File: config.mk
export PLATFORM = ihp-sg13g2
export DESIGN_NAME = mult32x32_arbiter
export DESIGN_NICKNAME = d
export VERILOG_FILES = /design/src/rtl/mult32x32_arbiter.sv
export SDC_FILE = /design/constraint.sdc
export NUM_CORES = 1
export LEC_CHECK = 0
export ABC_CLOCK_PERIOD_IN_PS = 3400
export BUFFER_PORTS_ARGS = -buffer_cell sg13g2_buf_2
export CAP_MARGIN = 30
export CORE_MARGIN = 20
export CORE_UTILIZATION = 43
export CTS_BUF_LIST = sg13g2_buf_2
export DETAILED_ROUTE_END_ITERATION = 6
export GPL_ROUTABILITY_DRIVEN = 0
export HOLD_SLACK_MARGIN = 0.15
export PLACE_DENSITY_LB_ADDON = 0.12
export SYNTH_ARGS = -nofsm -noshare
export SYNTH_HDL_FRONTEND = slang
export SYNTH_SLANG_ARGS = --single-unit
File: constraint.sdc
create_clock -name clk -period 3.4 [get_ports clk]
set_clock_uncertainty 0.05 [all_clocks]
set_input_delay 0.51 -clock clk [delete_from_list [all_inputs] [get_ports clk]]
set_output_delay 0.51 -clock clk [all_outputs]
set_load 0.01 [all_outputs]
File: src/rtl/mult32x32_arbiter.sv
`default_nettype none
//==============================================================================
// mult32x32_arbiter: round-robin sharing of one 32x32 multiplier by two
// requesters, with a watchdog that aborts a multiplier that never completes.
// Rev 1.0
//==============================================================================
module mult32x32_arbiter #(
  parameter int TIMEOUT = 64
) (
  input  logic        clk,
  input  logic        reset,
  input  logic        req0,
  input  logic [31:0] a0,
  input  logic [31:0] b0,
  input  logic        req1,
  input  logic [31:0] a1,
  input  logic [31:0] b1,
  output logic        ack0,
  output logic        ack1,
  output logic        done0,
  output logic        done1,
  output logic        err,
  output logic [63:0] result,
  output logic        arb_busy,
  output logic        mult_start,
  output logic [31:0] mult_a,
  output logic [31:0] mult_b,
  input  logic        mult_busy,
  input  logic [63:0] mult_product
);

  typedef enum logic [2:0] {
    IDLE      = 3'd0,
    ISSUE     = 3'd1,
    WAIT_BUSY = 3'd2,
    WAIT_DONE = 3'd3,
    DELIVER   = 3'd4
  } state_t;

  localparam logic [9:0] C_WDOG_LAST = 10'(TIMEOUT - 1);

  state_t      r_state;
  logic        r_last_grant;
  logic        r_owner;
  logic [9:0]  r_wdog;
  logic        r_ack0;
  logic        r_ack1;
  logic        r_done0;
  logic        r_done1;
  logic        r_err;
  logic [63:0] r_result;
  logic        r_arb_busy;
  logic        r_start;
  logic [31:0] r_mult_a;
  logic [31:0] r_mult_b;

  logic        w_any_req;
  logic        w_pick1;
  logic        w_wdog_expired;

  // On a tie the requester that did not win last time is served.
  assign w_any_req      = req0 | req1;
  assign w_pick1        = req1 & (~req0 | ~r_last_grant);
  assign w_wdog_expired = (r_wdog >= C_WDOG_LAST);

  always_ff @(posedge clk or posedge reset) begin
    if (reset) begin
      r_state      <= IDLE;
      r_last_grant <= 1'b1;
      r_owner      <= 1'b0;
      r_wdog       <= '0;
      r_ack0       <= 1'b0;
      r_ack1       <= 1'b0;
      r_done0      <= 1'b0;
      r_done1      <= 1'b0;
      r_err        <= 1'b0;
      r_result     <= '0;
      r_arb_busy   <= 1'b0;
      r_start      <= 1'b0;
      r_mult_a     <= '0;
      r_mult_b     <= '0;
    end else begin
      // Pulse outputs are single-cycle; each transition below re-asserts as needed.
      r_ack0   <= 1'b0;
      r_ack1   <= 1'b0;
      r_done0  <= 1'b0;
      r_done1  <= 1'b0;
      r_err    <= 1'b0;
      r_result <= '0;
      r_start  <= 1'b0;

      case (r_state)
        IDLE: begin
          r_arb_busy <= w_any_req;
          if (w_any_req) begin
            r_owner  <= w_pick1;
            r_mult_a <= w_pick1 ? a1 : a0;
            r_mult_b <= w_pick1 ? b1 : b0;
            r_start  <= 1'b1;
            r_ack0   <= ~w_pick1;
            r_ack1   <= w_pick1;
            r_state  <= ISSUE;
          end
        end

        ISSUE: begin
          r_wdog  <= '0;
          r_state <= WAIT_BUSY;
        end

        // The watchdog counts every cycle spent in either wait state.
        WAIT_BUSY: begin
          if (mult_busy) begin
            r_wdog  <= r_wdog + 10'd1;
            r_state <= WAIT_DONE;
          end else if (w_wdog_expired) begin
            r_done0 <= ~r_owner;
            r_done1 <= r_owner;
            r_err   <= 1'b1;
            r_state <= DELIVER;
          end else begin
            r_wdog <= r_wdog + 10'd1;
          end
        end

        WAIT_DONE: begin
          if (!mult_busy) begin
            r_done0  <= ~r_owner;
            r_done1  <= r_owner;
            r_result <= mult_product;
            r_state  <= DELIVER;
          end else if (w_wdog_expired) begin
            r_done0 <= ~r_owner;
            r_done1 <= r_owner;
            r_err   <= 1'b1;
            r_state <= DELIVER;
          end else begin
            r_wdog <= r_wdog + 10'd1;
          end
        end

        DELIVER: begin
          r_last_grant <= r_owner;
          r_arb_busy   <= 1'b0;
          r_state      <= IDLE;
        end

        default: begin
          r_arb_busy <= 1'b0;
          r_state    <= IDLE;
        end
      endcase
    end
  end

  assign ack0       = r_ack0;
  assign ack1       = r_ack1;
  assign done0      = r_done0;
  assign done1      = r_done1;
  assign err        = r_err;
  assign result     = r_result;
  assign arb_busy   = r_arb_busy;
  assign mult_start = r_start;
  assign mult_a     = r_mult_a;
  assign mult_b     = r_mult_b;

endmodule
`default_nettype wire

==> results of run 1 <==
==> worst min path at each step <==
stage	startpoint	endpoint	slack (ps)	depth (start not counted)
final	b0[21]	mult_b[21]$_DFFE_PP0P_	190	3
after global routing	b0[3]	mult_b[3]$_DFFE_PP0P_	150	3
after CTS	mult_product[31]	result[31]$_DFF_PP0_	150	2
after detailed placement	r_owner$_DFFE_PP0P_	done0$_DFF_PP0_	240	1
after global placement	r_owner$_DFFE_PP0P_	done0$_DFF_PP0_	230	1
after floorplan	r_owner$_DFFE_PP0P_	done0$_DFF_PP0_	210	1
==> per-layer routing <==
layer / part of all wire / wire (µm) / global-route usage
Metal2: 0.52 / 17600 / 0.241
Metal3: 0.45 / 15100 / 0.172
Metal4: 0.028 / 929 / 0.000684
Metal5: 0 / 0 / 0
==> cells in the final DEF (no fill, tap or decap), drive strengths merged <==
| master | instances |
|---|---|
| buf | 449 |
| o21ai | 10 |
| nand3b | 1 |
| a21o | 3 |
| nand2 | 135 |
| inv | 26 |
| a21oi | 9 |
| and2 | 70 |
| nor4 | 5 |
| nand4 | 5 |
| or4 | 1 |
| or2 | 1 |
| a22oi | 67 |
| mux2 | 1 |
| nor2b | 3 |
| dlygate4sd3 | 115 |
| nor2 | 8 |
| nand2b | 2 |
| nor3 | 5 |
| and4 | 2 |
| and3 | 1 |
| or3 | 1 |
| nand3 | 4 |
| dfrbpq | 150 |
| a221oi | 3 |
==> report_power, final <==
group	switching, mW	internal [mW]	total [mW]
registers	0.204	3.13	3.33
clock network	0.415	0.292	0.707
logic	0.786	0.714	1.50
==> per-stage QoR <==
step / instance area (µm²) / utilization
final: 16400 / 0.668
after global placement: 14000 / 0.571
after CTS: 14600 / 0.595
after detailed placement: 14000 / 0.571
after floorplan: 10800 / -
after global routing: 16400 / 0.668
==> what timing repair did <==
| item | CTS | global route |
|---|---|---|
| setup buffers | 0 | 0 |
| hold endpoints to repair | 5 | 107 |
| hold buffers | 5 | 110 |
==> worst reg2reg max path: stages (launching register included) <==
cell	delay, ps
sg13g2_dfrbpq_1	260
sg13g2_inv_1	80
sg13g2_nand2_1	140
sg13g2_nor3_1	520
sg13g2_buf_1	270
sg13g2_buf_1	170
sg13g2_buf_1	180
sg13g2_and2_1	130
==> Yosys cell counts (all sizes together) <==
cell | instances | area, µm²
or3 | 1 | 12.7
and3 | 1 | 12.7
a21oi | 9 | 87.1
a21o | 3 | 39.9
nor2 | 8 | 58.1
o21ai | 10 | 90.7
and4 | 2 | 29.0
nor4 | 5 | 65.3
inv | 16 | 87.1
a221oi | 3 | 43.5
and2 | 70 | 639
a22oi | 67 | 727
nand2 | 135 | 980
or2 | 1 | 9.07
nand4 | 5 | 54.4
nor3 | 5 | 59.9
mux2 | 1 | 18.1
nand3 | 4 | 36.3
buf | 33 | 303
nand2b | 2 | 18.1
nand3b | 1 | 12.7
or4 | 1 | 14.5
dfrbpq | 150 | 7350
nor2b | 3 | 30.8
==> sequential cells by signal, indices dropped and copies added (netlist names) <==
register and flops:
r_owner 1, ack0 1, r_wdog 10, done1 1
r_state 3, arb_busy 1, err 1, result 64
r_last_grant 1, mult_start 1, done0 1, mult_b 32
mult_a 32, ack1 1
==> cells by family after synthesis <==
family | synth area share
AND/OR/NAND/NOR | 0.189
flip-flops | 0.682
AO/OA/AOI/OAI | 0.0917
buffers and inverters | 0.0362
multiplexers | 0.00168
==> layout make-up <==
cell class                 instances  area [µm²]
fill                            1124        8120
inverter                          16        87.1
clock buffer                      49         445
multi-input combinational        337        3040
clock inverter                    10        54.4
sequential                       150        7350
timing repair buffer             515        5380
==> results.rst, run 1 <==
.. list-table::
   :header-rows: 1

   * - Metric
     - Value
   * - Overall die area
     - a little under 40000 µm²
   * - Final period util
     - 0.565
   * - CP max stage cell
     - sg13g2_nor3_1
   * - Normalized max-slew margin
     - 0.758
   * - Via count of the first global-routing pass
     - 5817
   * - Core Box Area
     - 24500 µm²
   * - Area of the mapped netlist
     - 10800 µm²
   * - Pin count of the biggest net entering global routing
     - 17
   * - Required time of the critical path
     - 3650 ps
   * - Area Growth Syn to Fin
     - 51.7%
   * - Worst slack on hold paths
     - ~190 ps
   * - Slew Limit Fails
     - 0
   * - Ratio of cells with drive above 1 in the final layout
     - 0.360
   * - Number of clock buffers inserted by TritonCTS
     - 49
   * - Most Frequent Cell on Critical Path
     - sg13g2_buf_1
   * - Number of well taps
     - 0
   * - Wire length of the first global-routing pass
     - 43800 µm
   * - Horizontal die dimension
     - slightly below 200 µm
   * - DRC violation total after the first TritonRoute iteration
     - between 300 and 400
   * - Number of antenna violations at the first check in global routing
     - 0
   * - Hold Fails Final Rpt
     - 0
   * - Wirelength, routed
     - 33700 µm
   * - Shortest period the worst path allows
     - 1920 ps
   * - Unique masters post-synth
     - 32
   * - Mapped Avg Cell Area
     - between 20 and 25 µm²
   * - Core Rows
     - 41
   * - Reg-to-Reg End
     - result[8]$_DFF_PP0_
   * - Unrepaired setup endpoints after global routing
     - no
   * - Startpoint of the most critical register-to-register path
     - r_state[2]$_DFFE_PP0P_
   * - Detailed-route wire length per cell
     - 31.3 µm
   * - Number of antenna diodes
     - 0
   * - Number of cells produced by synthesis
     - around 540
   * - Setup TNS Final
     - 0 ps
   * - Number of buffers and inverters on the critical path
     - 4
   * - Clk Latency, worst-skew pair
     - 430 ps
   * - Count of TritonRoute iterations in the first routing pass
     - 5
   * - Placed insts
     - 903
   * - Number of top-level pins
     - 332
   * - Clock Tree Buf Depth
     - 3
   * - Setup ws final
     - around 1500 ps
   * - Critical path's top delay family
     - simple AND/OR/NAND/NOR gates
   * - Root Driver
     - sg13g2_buf_2
   * - Maximum operating frequency
     - 521 MHz
   * - Detailed-route DRC error count
     - 0
   * - Transition time at the pin with the least slew margin
     - 607 ps
   * - Final global-route overflow total
     - 0
   * - Critical path cell sequence
     - inv_1 -> nand2_1 -> nor3_1 -> buf_1 -> buf_1 -> buf_1 -> and2_1
   * - Max FO, Critical Path
     - 8
   * - Total Routing Usage GR
     - 0.101
   * - Portion of the post-synthesis area used by sequential elements
     - 0.682
   * - Pins over their fanout limit
     - 1
   * - Kind of end point of the critical path
     - flip-flop
   * - Ys Warns
     - 1
   * - Port buffer count
     - 331
   * - Stage delay of the slowest cell on the critical path
     - 520 ps
   * - Count of maximum capacitance violations
     - 0
   * - Run status
     - finished, violations left
   * - Routed Antenna Nets
     - 0
   * - Timing endpoint of the critical path
     - result[8]$_DFF_PP0_
   * - Setup WS pre-CTS
     - 1330 ps
   * - WS Path Type
     - reg -> reg
   * - CTS sink count
     - 150
   * - Kind of start point of the critical path
     - flip-flop
   * - Total Power
     - 5.54 mW
   * - Via count of the routed design
     - 6014
   * - Flop and latch count out of synthesis
     - 150
   * - Count of placed standard cells in the final layout, fillers left out
     - 1077
   * - Number of cells traversed by the worst register-to-register path
     - 7
   * - Hold/Removal Path Class
     - in -> reg
   * - Worst Path Arrival
     - ~2200 ps
   * - WP depth
     - 7
   * - Synth Net Count
     - 733
   * - Register-to-register path setup slack
     - around 1500 ps
   * - Final Net Count
     - 1266
   * - Max H-tree Level
     - 5
   * - CTS clock-pin slew for the worst setup and hold paths
     - 60 ps
   * - Initial standard-cell utilization of the core
     - 0.440
   * - Cells resized by post-CTS repair
     - 0
   * - Violations in the final reports
     - fanout limit
   * - DP Wirelength
     - 25200 µm
   * - Max IR drop VDD
     - 10.8 mV
   * - Number of failing setup endpoints in the final timing report
     - 0
   * - Die Span Y
     - about 200 µm
   * - Startpoint of the worst setup timing path
     - r_state[2]$_DFFE_PP0P_
   * - Power Dens Cells
     - between 300 and 400 nW/µm²
   * - Clock tree from TritonCTS
     - built
   * - Vias per cell
     - 5.58
   * - Leakage
     - 647 nW
(Power assumes the default switching activity.)
==> run 2, diff against run 1 <==
--- a/config.mk
+++ b/config.mk
@@ -5,7 +5,7 @@
 export SDC_FILE = /design/constraint.sdc
 export NUM_CORES = 1
 export LEC_CHECK = 0
-export ABC_CLOCK_PERIOD_IN_PS = 3400
+export ABC_CLOCK_PERIOD_IN_PS = 1600
 export BUFFER_PORTS_ARGS = -buffer_cell sg13g2_buf_2
 export CAP_MARGIN = 30
 export CORE_MARGIN = 20
==> constraint.sdc (replaced) <==
create_clock -name clk -period 1.6 [get_ports clk]
set_clock_uncertainty 0.05 [all_clocks]
set_input_delay 0.24 -clock clk [delete_from_list [all_inputs] [get_ports clk]]
set_output_delay 0.24 -clock clk [all_outputs]
set_load 0.01 [all_outputs]
==> run 2 against run 1 <==
Register-to-register slack worse by 1400 ps. The run still ends with fanout limit unresolved. Highest routed layer is now Metal5. Largest cell class unchanged. Combinational power is 140% higher. Design area up 9.4%. Clock-buffer cell count did not move. Clock power is 120% higher. Via count grew 11%. Die area unchanged. Worst setup slack lost 1400 ps. Sequential power up 110%. Critical endpoint is now mult_b[14]$_DFFE_PP0P_.
==> results.rst, run 2 (same netlist as run 1, synthesis figures left out) <==
.. list-table::
   :header-rows: 1

   * - Metric
     - Value
   * - Core Box Area
     - 24500 µm²
   * - Via count of the first global-routing pass
     - 6898
   * - Final global-route overflow total
     - 0
   * - Transition time at the pin with the least slew margin
     - ~260 ps
   * - Horizontal die dimension
     - 198 µm
   * - Maximum operating frequency
     - 658 MHz
   * - DRC violation total after the first TritonRoute iteration
     - 465
   * - Via count of the routed design
     - 6656
   * - Max H-tree Level
     - 5
   * - Final period util
     - 0.949
   * - Hold Fails Final Rpt
     - 0
   * - Die Span Y
     - 198 µm
   * - Number of top-level pins
     - 332
   * - Number of failing setup endpoints in the final timing report
     - 0
   * - Post-detailed-placement cell area
     - 14200 µm²
   * - Root Driver
     - sg13g2_buf_2
   * - Normalized max-slew margin
     - 0.898
   * - Worst Path Arrival
     - ~1800 ps
   * - Worst slack on hold paths
     - 234 ps
   * - CTS clock-pin slew for the worst setup and hold paths
     - 60 ps
   * - Number of antenna diodes
     - 0
   * - Count of maximum capacitance violations
     - 0
   * - Count of TritonRoute iterations in the first routing pass
     - 5
   * - Final design instance area without fill
     - 17900 µm²
   * - Initial standard-cell utilization of the core
     - 0.440
   * - Clock Tree Buf Depth
     - 3
   * - Shortest period the worst path allows
     - 1520 ps
   * - Clk Latency, worst-skew pair
     - 440 ps
   * - Fill cells
     - around 1000
   * - Port buffer count
     - 331
   * - Kind of start point of the critical path
     - primary input
   * - Highest-count cells in the layout ignoring fill and taps
     - sg13g2_buf_2, sg13g2_dlygate4sd3_1, sg13g2_dfrbpq_1
   * - Kind of end point of the critical path
     - flip-flop
   * - Setup TNS Final
     - 0 ps
   * - Commonest non-fill, non-tap cell in the layout
     - sg13g2_buf_2
   * - Detailed-route wire length per cell
     - 32.1 µm
   * - Max FO, Critical Path
     - 8
   * - Max IR drop VDD
     - 16.5 mV
   * - DP Wirelength
     - 25500 µm
   * - Slew Limit Fails
     - 0
   * - Pin count of the biggest net entering global routing
     - 17
   * - Detailed-route DRC error count
     - 0
   * - Run status
     - finished, violations left
   * - Final Net Count
     - about 1400
   * - Number of well taps
     - 0
   * - Required time of the critical path
     - 1870 ps
   * - Core Rows
     - roughly 40
   * - Number of antenna violations at the first check in global routing
     - 0
   * - Number of clock buffers inserted by TritonCTS
     - 49
   * - Unrepaired setup endpoints after global routing
     - no
   * - Pins over their fanout limit
     - 1
   * - CTS sink count
     - 150
   * - Ratio of cells with drive above 1 in the final layout
     - 0.344
   * - Violations in the final reports
     - fanout limit
   * - Power Dens Cells
     - a little under 700 nW/µm²
   * - Wire length of the first global-routing pass
     - roughly 54000 µm
   * - Wirelength, routed
     - 37600 µm
   * - WS Path Type
     - in -> reg
   * - Number of flip-flops under the largest register name
     - 64
   * - Area Growth Syn to Fin
     - 66.0%
   * - Clock tree from TritonCTS
     - built
   * - Total Routing Usage GR
     - 0.126
   * - Hold/Removal Path Class
     - reg -> reg
   * - Vias per cell
     - about 5.7
   * - Routed Antenna Nets
     - 0
   * - Leakage
     - between 500 and 600 nW
   * - Overall die area
     - between 30000 and 40000 µm²
==> run 2: cell types whose count changed in the layout (fill, tap and decap cells not counted) <==
cell / delta
sg13g2_nor3_2: +1
sg13g2_inv_1: -1
sg13g2_buf_1: +1
sg13g2_inv_4: +1
sg13g2_nor3_1: -1
sg13g2_buf_8: +2
sg13g2_buf_4: +6
sg13g2_buf_2: +5
sg13g2_dlygate4sd3_1: +82
==> run 2: metal layers <==
layer,wire length [µm],up-vias,global-route usage
Metal1,-,3191,-
Metal2,20200,3200,0.333
Metal3,15200,261,0.176
Metal4,2220,4,0.0130
Metal5,19,-,0
==> run 2: path summary, 6_finish.rpt <==
check | start | end | slack, ps | cells after the start
worst max-delay path | req1 | mult_b[14]$_DFFE_PP0P_ | 80 | 9
worst min register to register | r_owner$_DFFE_PP0P_ | done0$_DFF_PP0_ | 230 | 1
worst max register to register | r_state[1]$_DFFE_PP0P_ | mult_b[14]$_DFFE_PP0P_ | 120 | 8
max in group asynchronous | reset | result[9]$_DFF_PP0_ | 550 | 5
min in group asynchronous | reset | mult_b[20]$_DFFE_PP0P_ | 540 | 4
worst min-delay path | r_owner$_DFFE_PP0P_ | done0$_DFF_PP0_ | 230 | 1
==> run 2: layout make-up <==
type / count / area [µm²] / share of cell area
Clock buffer: 49 / 445 / 0.0248
Inverter: 16 / 92.5 / 0.00517
Multi-Input combinational cell: 337 / 3050 / 0.170
Clock inverter: 10 / 54.4 / 0.00304
Sequential cell: 150 / 7350 / 0.411
Timing Repair Buffer: 611 / 6910 / 0.386
==> run 2: repair_timing <==
action / in CTS / in global routing
hold endpoints to repair: 136 / 2
setup buffers: 0 / 3
hold buffers: 195 / 2
resized for setup: 0 / 1
endpoints found under the setup margin: 0 / 15
==> run 2: worst max-delay path, cell delays in order <==
cell and delay [ps]:
sg13g2_dlygate4sd3_1 370, sg13g2_buf_2 90, sg13g2_o21ai_1 80, sg13g2_nor4_2 250, sg13g2_buf_4 190, sg13g2_buf_1 90
sg13g2_a22oi_1 60, sg13g2_nand2_1 50, sg13g2_dlygate4sd3_1 370
==> run 2: stage by stage <==
step	power, mW	setup slack [ps]	instances	util
final	12.2	80.8	1173	0.731
after CTS	12.0	22.1	1168	0.729
after floorplan	8.58	448	536	-
after global routing	12.7	36.6	1173	0.731
after global placement	10.1	94.9	914	0.578
after detailed placement	10.2	93.0	914	0.578
==> run 2: power by group <==
group          internal, mW  total, mW  switching (mW)
Sequential             6.65       7.10           0.453
Combinational          1.78       3.55            1.77
Clock                 0.622       1.56           0.935
==> run 3, diff against run 2 <==
--- a/config.mk
+++ b/config.mk
@@ -5,6 +5,7 @@
 export SDC_FILE = /design/constraint.sdc
 export NUM_CORES = 1
 export LEC_CHECK = 0
+export ABC_AREA = 1
 export ABC_CLOCK_PERIOD_IN_PS = 1600
 export BUFFER_PORTS_ARGS = -buffer_cell sg13g2_buf_2
 export CAP_MARGIN = 30
@@ -15,6 +16,7 @@
 export GPL_ROUTABILITY_DRIVEN = 0
 export HOLD_SLACK_MARGIN = 0.15
 export PLACE_DENSITY_LB_ADDON = 0.12
+export REMOVE_ABC_BUFFERS = 1
 export SYNTH_ARGS = -nofsm -noshare
 export SYNTH_HDL_FRONTEND = slang
 export SYNTH_SLANG_ARGS = --single-unit
==> run 3 against run 2 <==
The run still ends with fanout limit unresolved. First-iteration DRC count rose by 7.5%. Via count fell by 0.78%. Flip-flop and latch count unchanged. Worst setup slack worse by 16 ps. Critical path type is now reg -> reg. Critical endpoint is now mult_a[3]$_DFFE_PP0P_. Largest cell class unchanged. Largest power group unchanged. Highest routed layer unchanged.
==> results.rst, run 3 <==
.. list-table::
   :header-rows: 1

   * - Metric
     - Value
   * - Highest-count cells in the layout ignoring fill and taps
     - sg13g2_buf_2, sg13g2_dlygate4sd3_1, sg13g2_dfrbpq_1
   * - Total Power
     - 12.1 mW
   * - Unrepaired setup endpoints after global routing
     - yes
   * - Ys Warns
     - 1
   * - Area fraction in compound gates after synthesis
     - 0.139
   * - Number of buffers and inverters on the critical path
     - 2
   * - Post-route Metal2 wirelength
     - 18900 µm
   * - Number of antenna violations at the first check in global routing
     - 0
   * - Number of failing setup endpoints in the final timing report
     - 0
   * - Pin count of the biggest net entering global routing
     - 17
   * - Detailed-routed wire length on Metal4
     - 1480 µm
   * - Detailed-route wire length per cell
     - around 33 µm
   * - Number of clock buffers inserted by TritonCTS
     - 49
   * - Horizontal die dimension
     - 197 µm
   * - Final period util
     - 0.959
   * - Portion of netlist area occupied by mux cells
     - 0
   * - Port buffer count
     - between 300 and 400
   * - Combinational family with the most area after synthesis
     - compound AO/OA/AOI/OAI gates
   * - Hold Crit Start
     - r_wdog[1]$_DFFE_PP0P_
   * - Critical path's top delay family
     - buffers and inverters
   * - Number of antenna diodes
     - 0
   * - Clk Latency, worst-skew pair
     - 430 ps
   * - Overall die area
     - 39000 µm²
   * - CP max stage cell
     - sg13g2_dlygate4sd3_1
   * - Final Net Count
     - 1356
   * - Kind of start point of the critical path
     - flip-flop
   * - Startpoint of the most critical register-to-register path
     - r_state[1]$_DFFE_PP0P_
   * - Root Driver
     - sg13g2_buf_2
   * - Worst Path Arrival
     - 1810 ps
   * - Stage delay of the slowest cell on the critical path
     - 390 ps
   * - Count of maximum capacitance violations
     - 0
   * - Maximum operating frequency
     - 652 MHz
   * - Core occupancy in the finished layout
     - 0.746
   * - Number of well taps
     - 0
   * - Startpoint of the worst setup timing path
     - r_state[1]$_DFFE_PP0P_
   * - Count of placed standard cells in the final layout, fillers left out
     - roughly 1200
   * - Number of flip-flops under the largest register name
     - 64
   * - Unique masters post-synth
     - 23
   * - Ratio of cells with drive above 1 in the final layout
     - 0.352
   * - Area of the mapped netlist
     - 10700 µm²
   * - Vias per cell
     - roughly 5.7
   * - Number of cells produced by synthesis
     - approximately 540
   * - Final global-route overflow total
     - 0
   * - Predominant post-synthesis flop cell
     - sg13g2_dfrbpq_1
   * - CTS clock-pin slew for the worst setup and hold paths
     - about 60 ps
   * - Via count of the first global-routing pass
     - 6778
   * - Fraction of the mapped netlist area in simple logic gates
     - 0.0983
   * - DP Wirelength
     - about 25000 µm
   * - Required time of the critical path
     - 1870 ps
   * - WS Path Type
     - reg -> reg
   * - Clock Tree Buf Depth
     - 3
   * - Wire length of the first global-routing pass
     - 54000 µm
   * - Core Box Area
     - 23700 µm²
   * - Max FO, Critical Path
     - 7
   * - Total Routing Usage GR
     - 0.125
   * - Initial standard-cell utilization of the core
     - 0.449
   * - Final design instance area without fill
     - 17700 µm²
   * - Slew Limit Fails
     - 0
   * - Detailed-route DRC error count
     - 0
   * - Core Rows
     - 40
   * - DRC violation total after the first TritonRoute iteration
     - 500
   * - Normalized max-slew margin
     - 0.897
   * - Violations in the final reports
     - fanout limit
   * - Post-detailed-placement cell area
     - 14000 µm²
   * - Clock tree from TritonCTS
     - built
   * - Leakage
     - 563 nW
   * - Max H-tree Level
     - 5
   * - Power Dens Cells
     - 681 nW/µm²
   * - Xor/xnor share of the synthesized area
     - 0
   * - Setup TNS Final
     - 0 ps
   * - Transition time at the pin with the least slew margin
     - 259 ps
   * - Pins over their fanout limit
     - 1
   * - Commonest cells in the netlist
     - sg13g2_dfrbpq_1, sg13g2_inv_1, sg13g2_o21ai_1, sg13g2_a22oi_1, sg13g2_nor2b_1
   * - Routed wl Metal3
     - 17600 µm
   * - Max IR drop VDD
     - 15.4 mV
   * - Run status
     - finished, violations left
   * - Most Frequent Cell on Critical Path
     - sg13g2_o21ai_1
   * - Via count of the routed design
     - 6604
   * - Top-area cell type share of the netlist area
     - 0.690
   * - Dominant cell by count in the synthesized netlist
     - sg13g2_dfrbpq_1
   * - Fill cells
     - approximately 910
   * - Mapped Avg Cell Area
     - 19.9 µm²
   * - Leading cell types by total area after synthesis
     - sg13g2_dfrbpq_1, sg13g2_a22oi_1, sg13g2_o21ai_1, sg13g2_nor2b_1, sg13g2_inv_1
   * - Die Span Y
     - 197 µm
   * - Area Growth Syn to Fin
     - 66.1%
   * - Count of TritonRoute iterations in the first routing pass
     - 5
   * - Critical path cell sequence
     - nor3_2 -> o21ai_1 -> nor2_2 -> buf_4 -> a22oi_1 -> o21ai_1 -> dlygate4sd3_1
   * - Portion of the post-synthesis area used by sequential elements
     - 0.690
   * - Hold Fails Final Rpt
     - 0
   * - Hold/Removal Path Class
     - reg -> reg
   * - Wirelength, routed
     - between 30000 and 40000 µm
   * - Flop and latch count out of synthesis
     - 150
   * - CTS sink count
     - 150
   * - Shortest period the worst path allows
     - 1530 ps
   * - Routed Antenna Nets
     - 0
   * - Kind of end point of the critical path
     - flip-flop
   * - Number of top-level pins
     - 332
   * - Commonest non-fill, non-tap cell in the layout
     - sg13g2_buf_2
   * - Placed insts
     - 909
   * - Biggest area consumer among synthesized cells
     - sg13g2_dfrbpq_1
[run 3: logic make-up (layout without fill, tap and decap cells)]
group / count (synthesis) / after routing
AOI/OAI and AO/OA: 149 / 149
DFF: 150 / 150
and+or+nand+nor: 120 / 120
buffers and inverters: 116 / 748
[run 3: final cells by class]
type                       count  area, µm²  share of cell area
clock buffer                  49        445              0.0251
inverter                      87        479              0.0271
multi-input combinational    269       2540               0.144
clock inverter                10       54.4             0.00307
timing repair buffer         602       6830               0.386
sequential                   150       7350               0.415
[run 3: final timing paths]
kind | to | cells after the start | slack, ps
setup / recovery | mult_a[3]$_DFFE_PP0P_ | 7 | 70
hold / removal | r_wdog[1]$_DFFE_PP0P_ | 2 | 250
setup reg to reg | mult_a[3]$_DFFE_PP0P_ | 7 | 70
hold reg to reg | r_wdog[1]$_DFFE_PP0P_ | 2 | 250
max in group asynchronous | result[1]$_DFF_PP0_ | 5 | 440
min in group asynchronous | result[34]$_DFF_PP0_ | 3 | 460
[run 3: report_power, final]
part	switching (mW)	total (mW)	internal, mW
logic	1.79	3.47	1.67
clock network	0.959	1.58	0.623
registers	0.406	7.01	6.60
[run 3: stage by stage]
stage	hold WS [ps]	setup slack [ps]
4_1_cts	-46.1	60.1
6_report	252	65.2
5_1_grt	188	-36.3
2_1_floorplan	201	-1650
3_5_place_dp	236	158
3_3_place_gp	226	217
[run 3: tightest hold or removal path, stage by stage (launching register included)]
cell and delay [ps]:
sg13g2_dfrbpq_1 190, sg13g2_a21oi_1 50, sg13g2_nor2b_1 30
[run 3: timing repair]
item / CTS / global route
endpoints found under the hold margin: 139 / 3
setup endpoints to repair: 0 / 14
hold buffers: 194 / 3
gates resized for setup: 0 / 7
setup buffers: 0 / 2
[run 3: layer usage]
| metal | track usage | share of wire |
|---|---|---|
| Metal3 | 0.202 | 0.46 |
| Metal5 | 0.00116 | 0.0045 |
| Metal4 | 0.00444 | 0.039 |
| Metal2 | 0.304 | 0.50 |
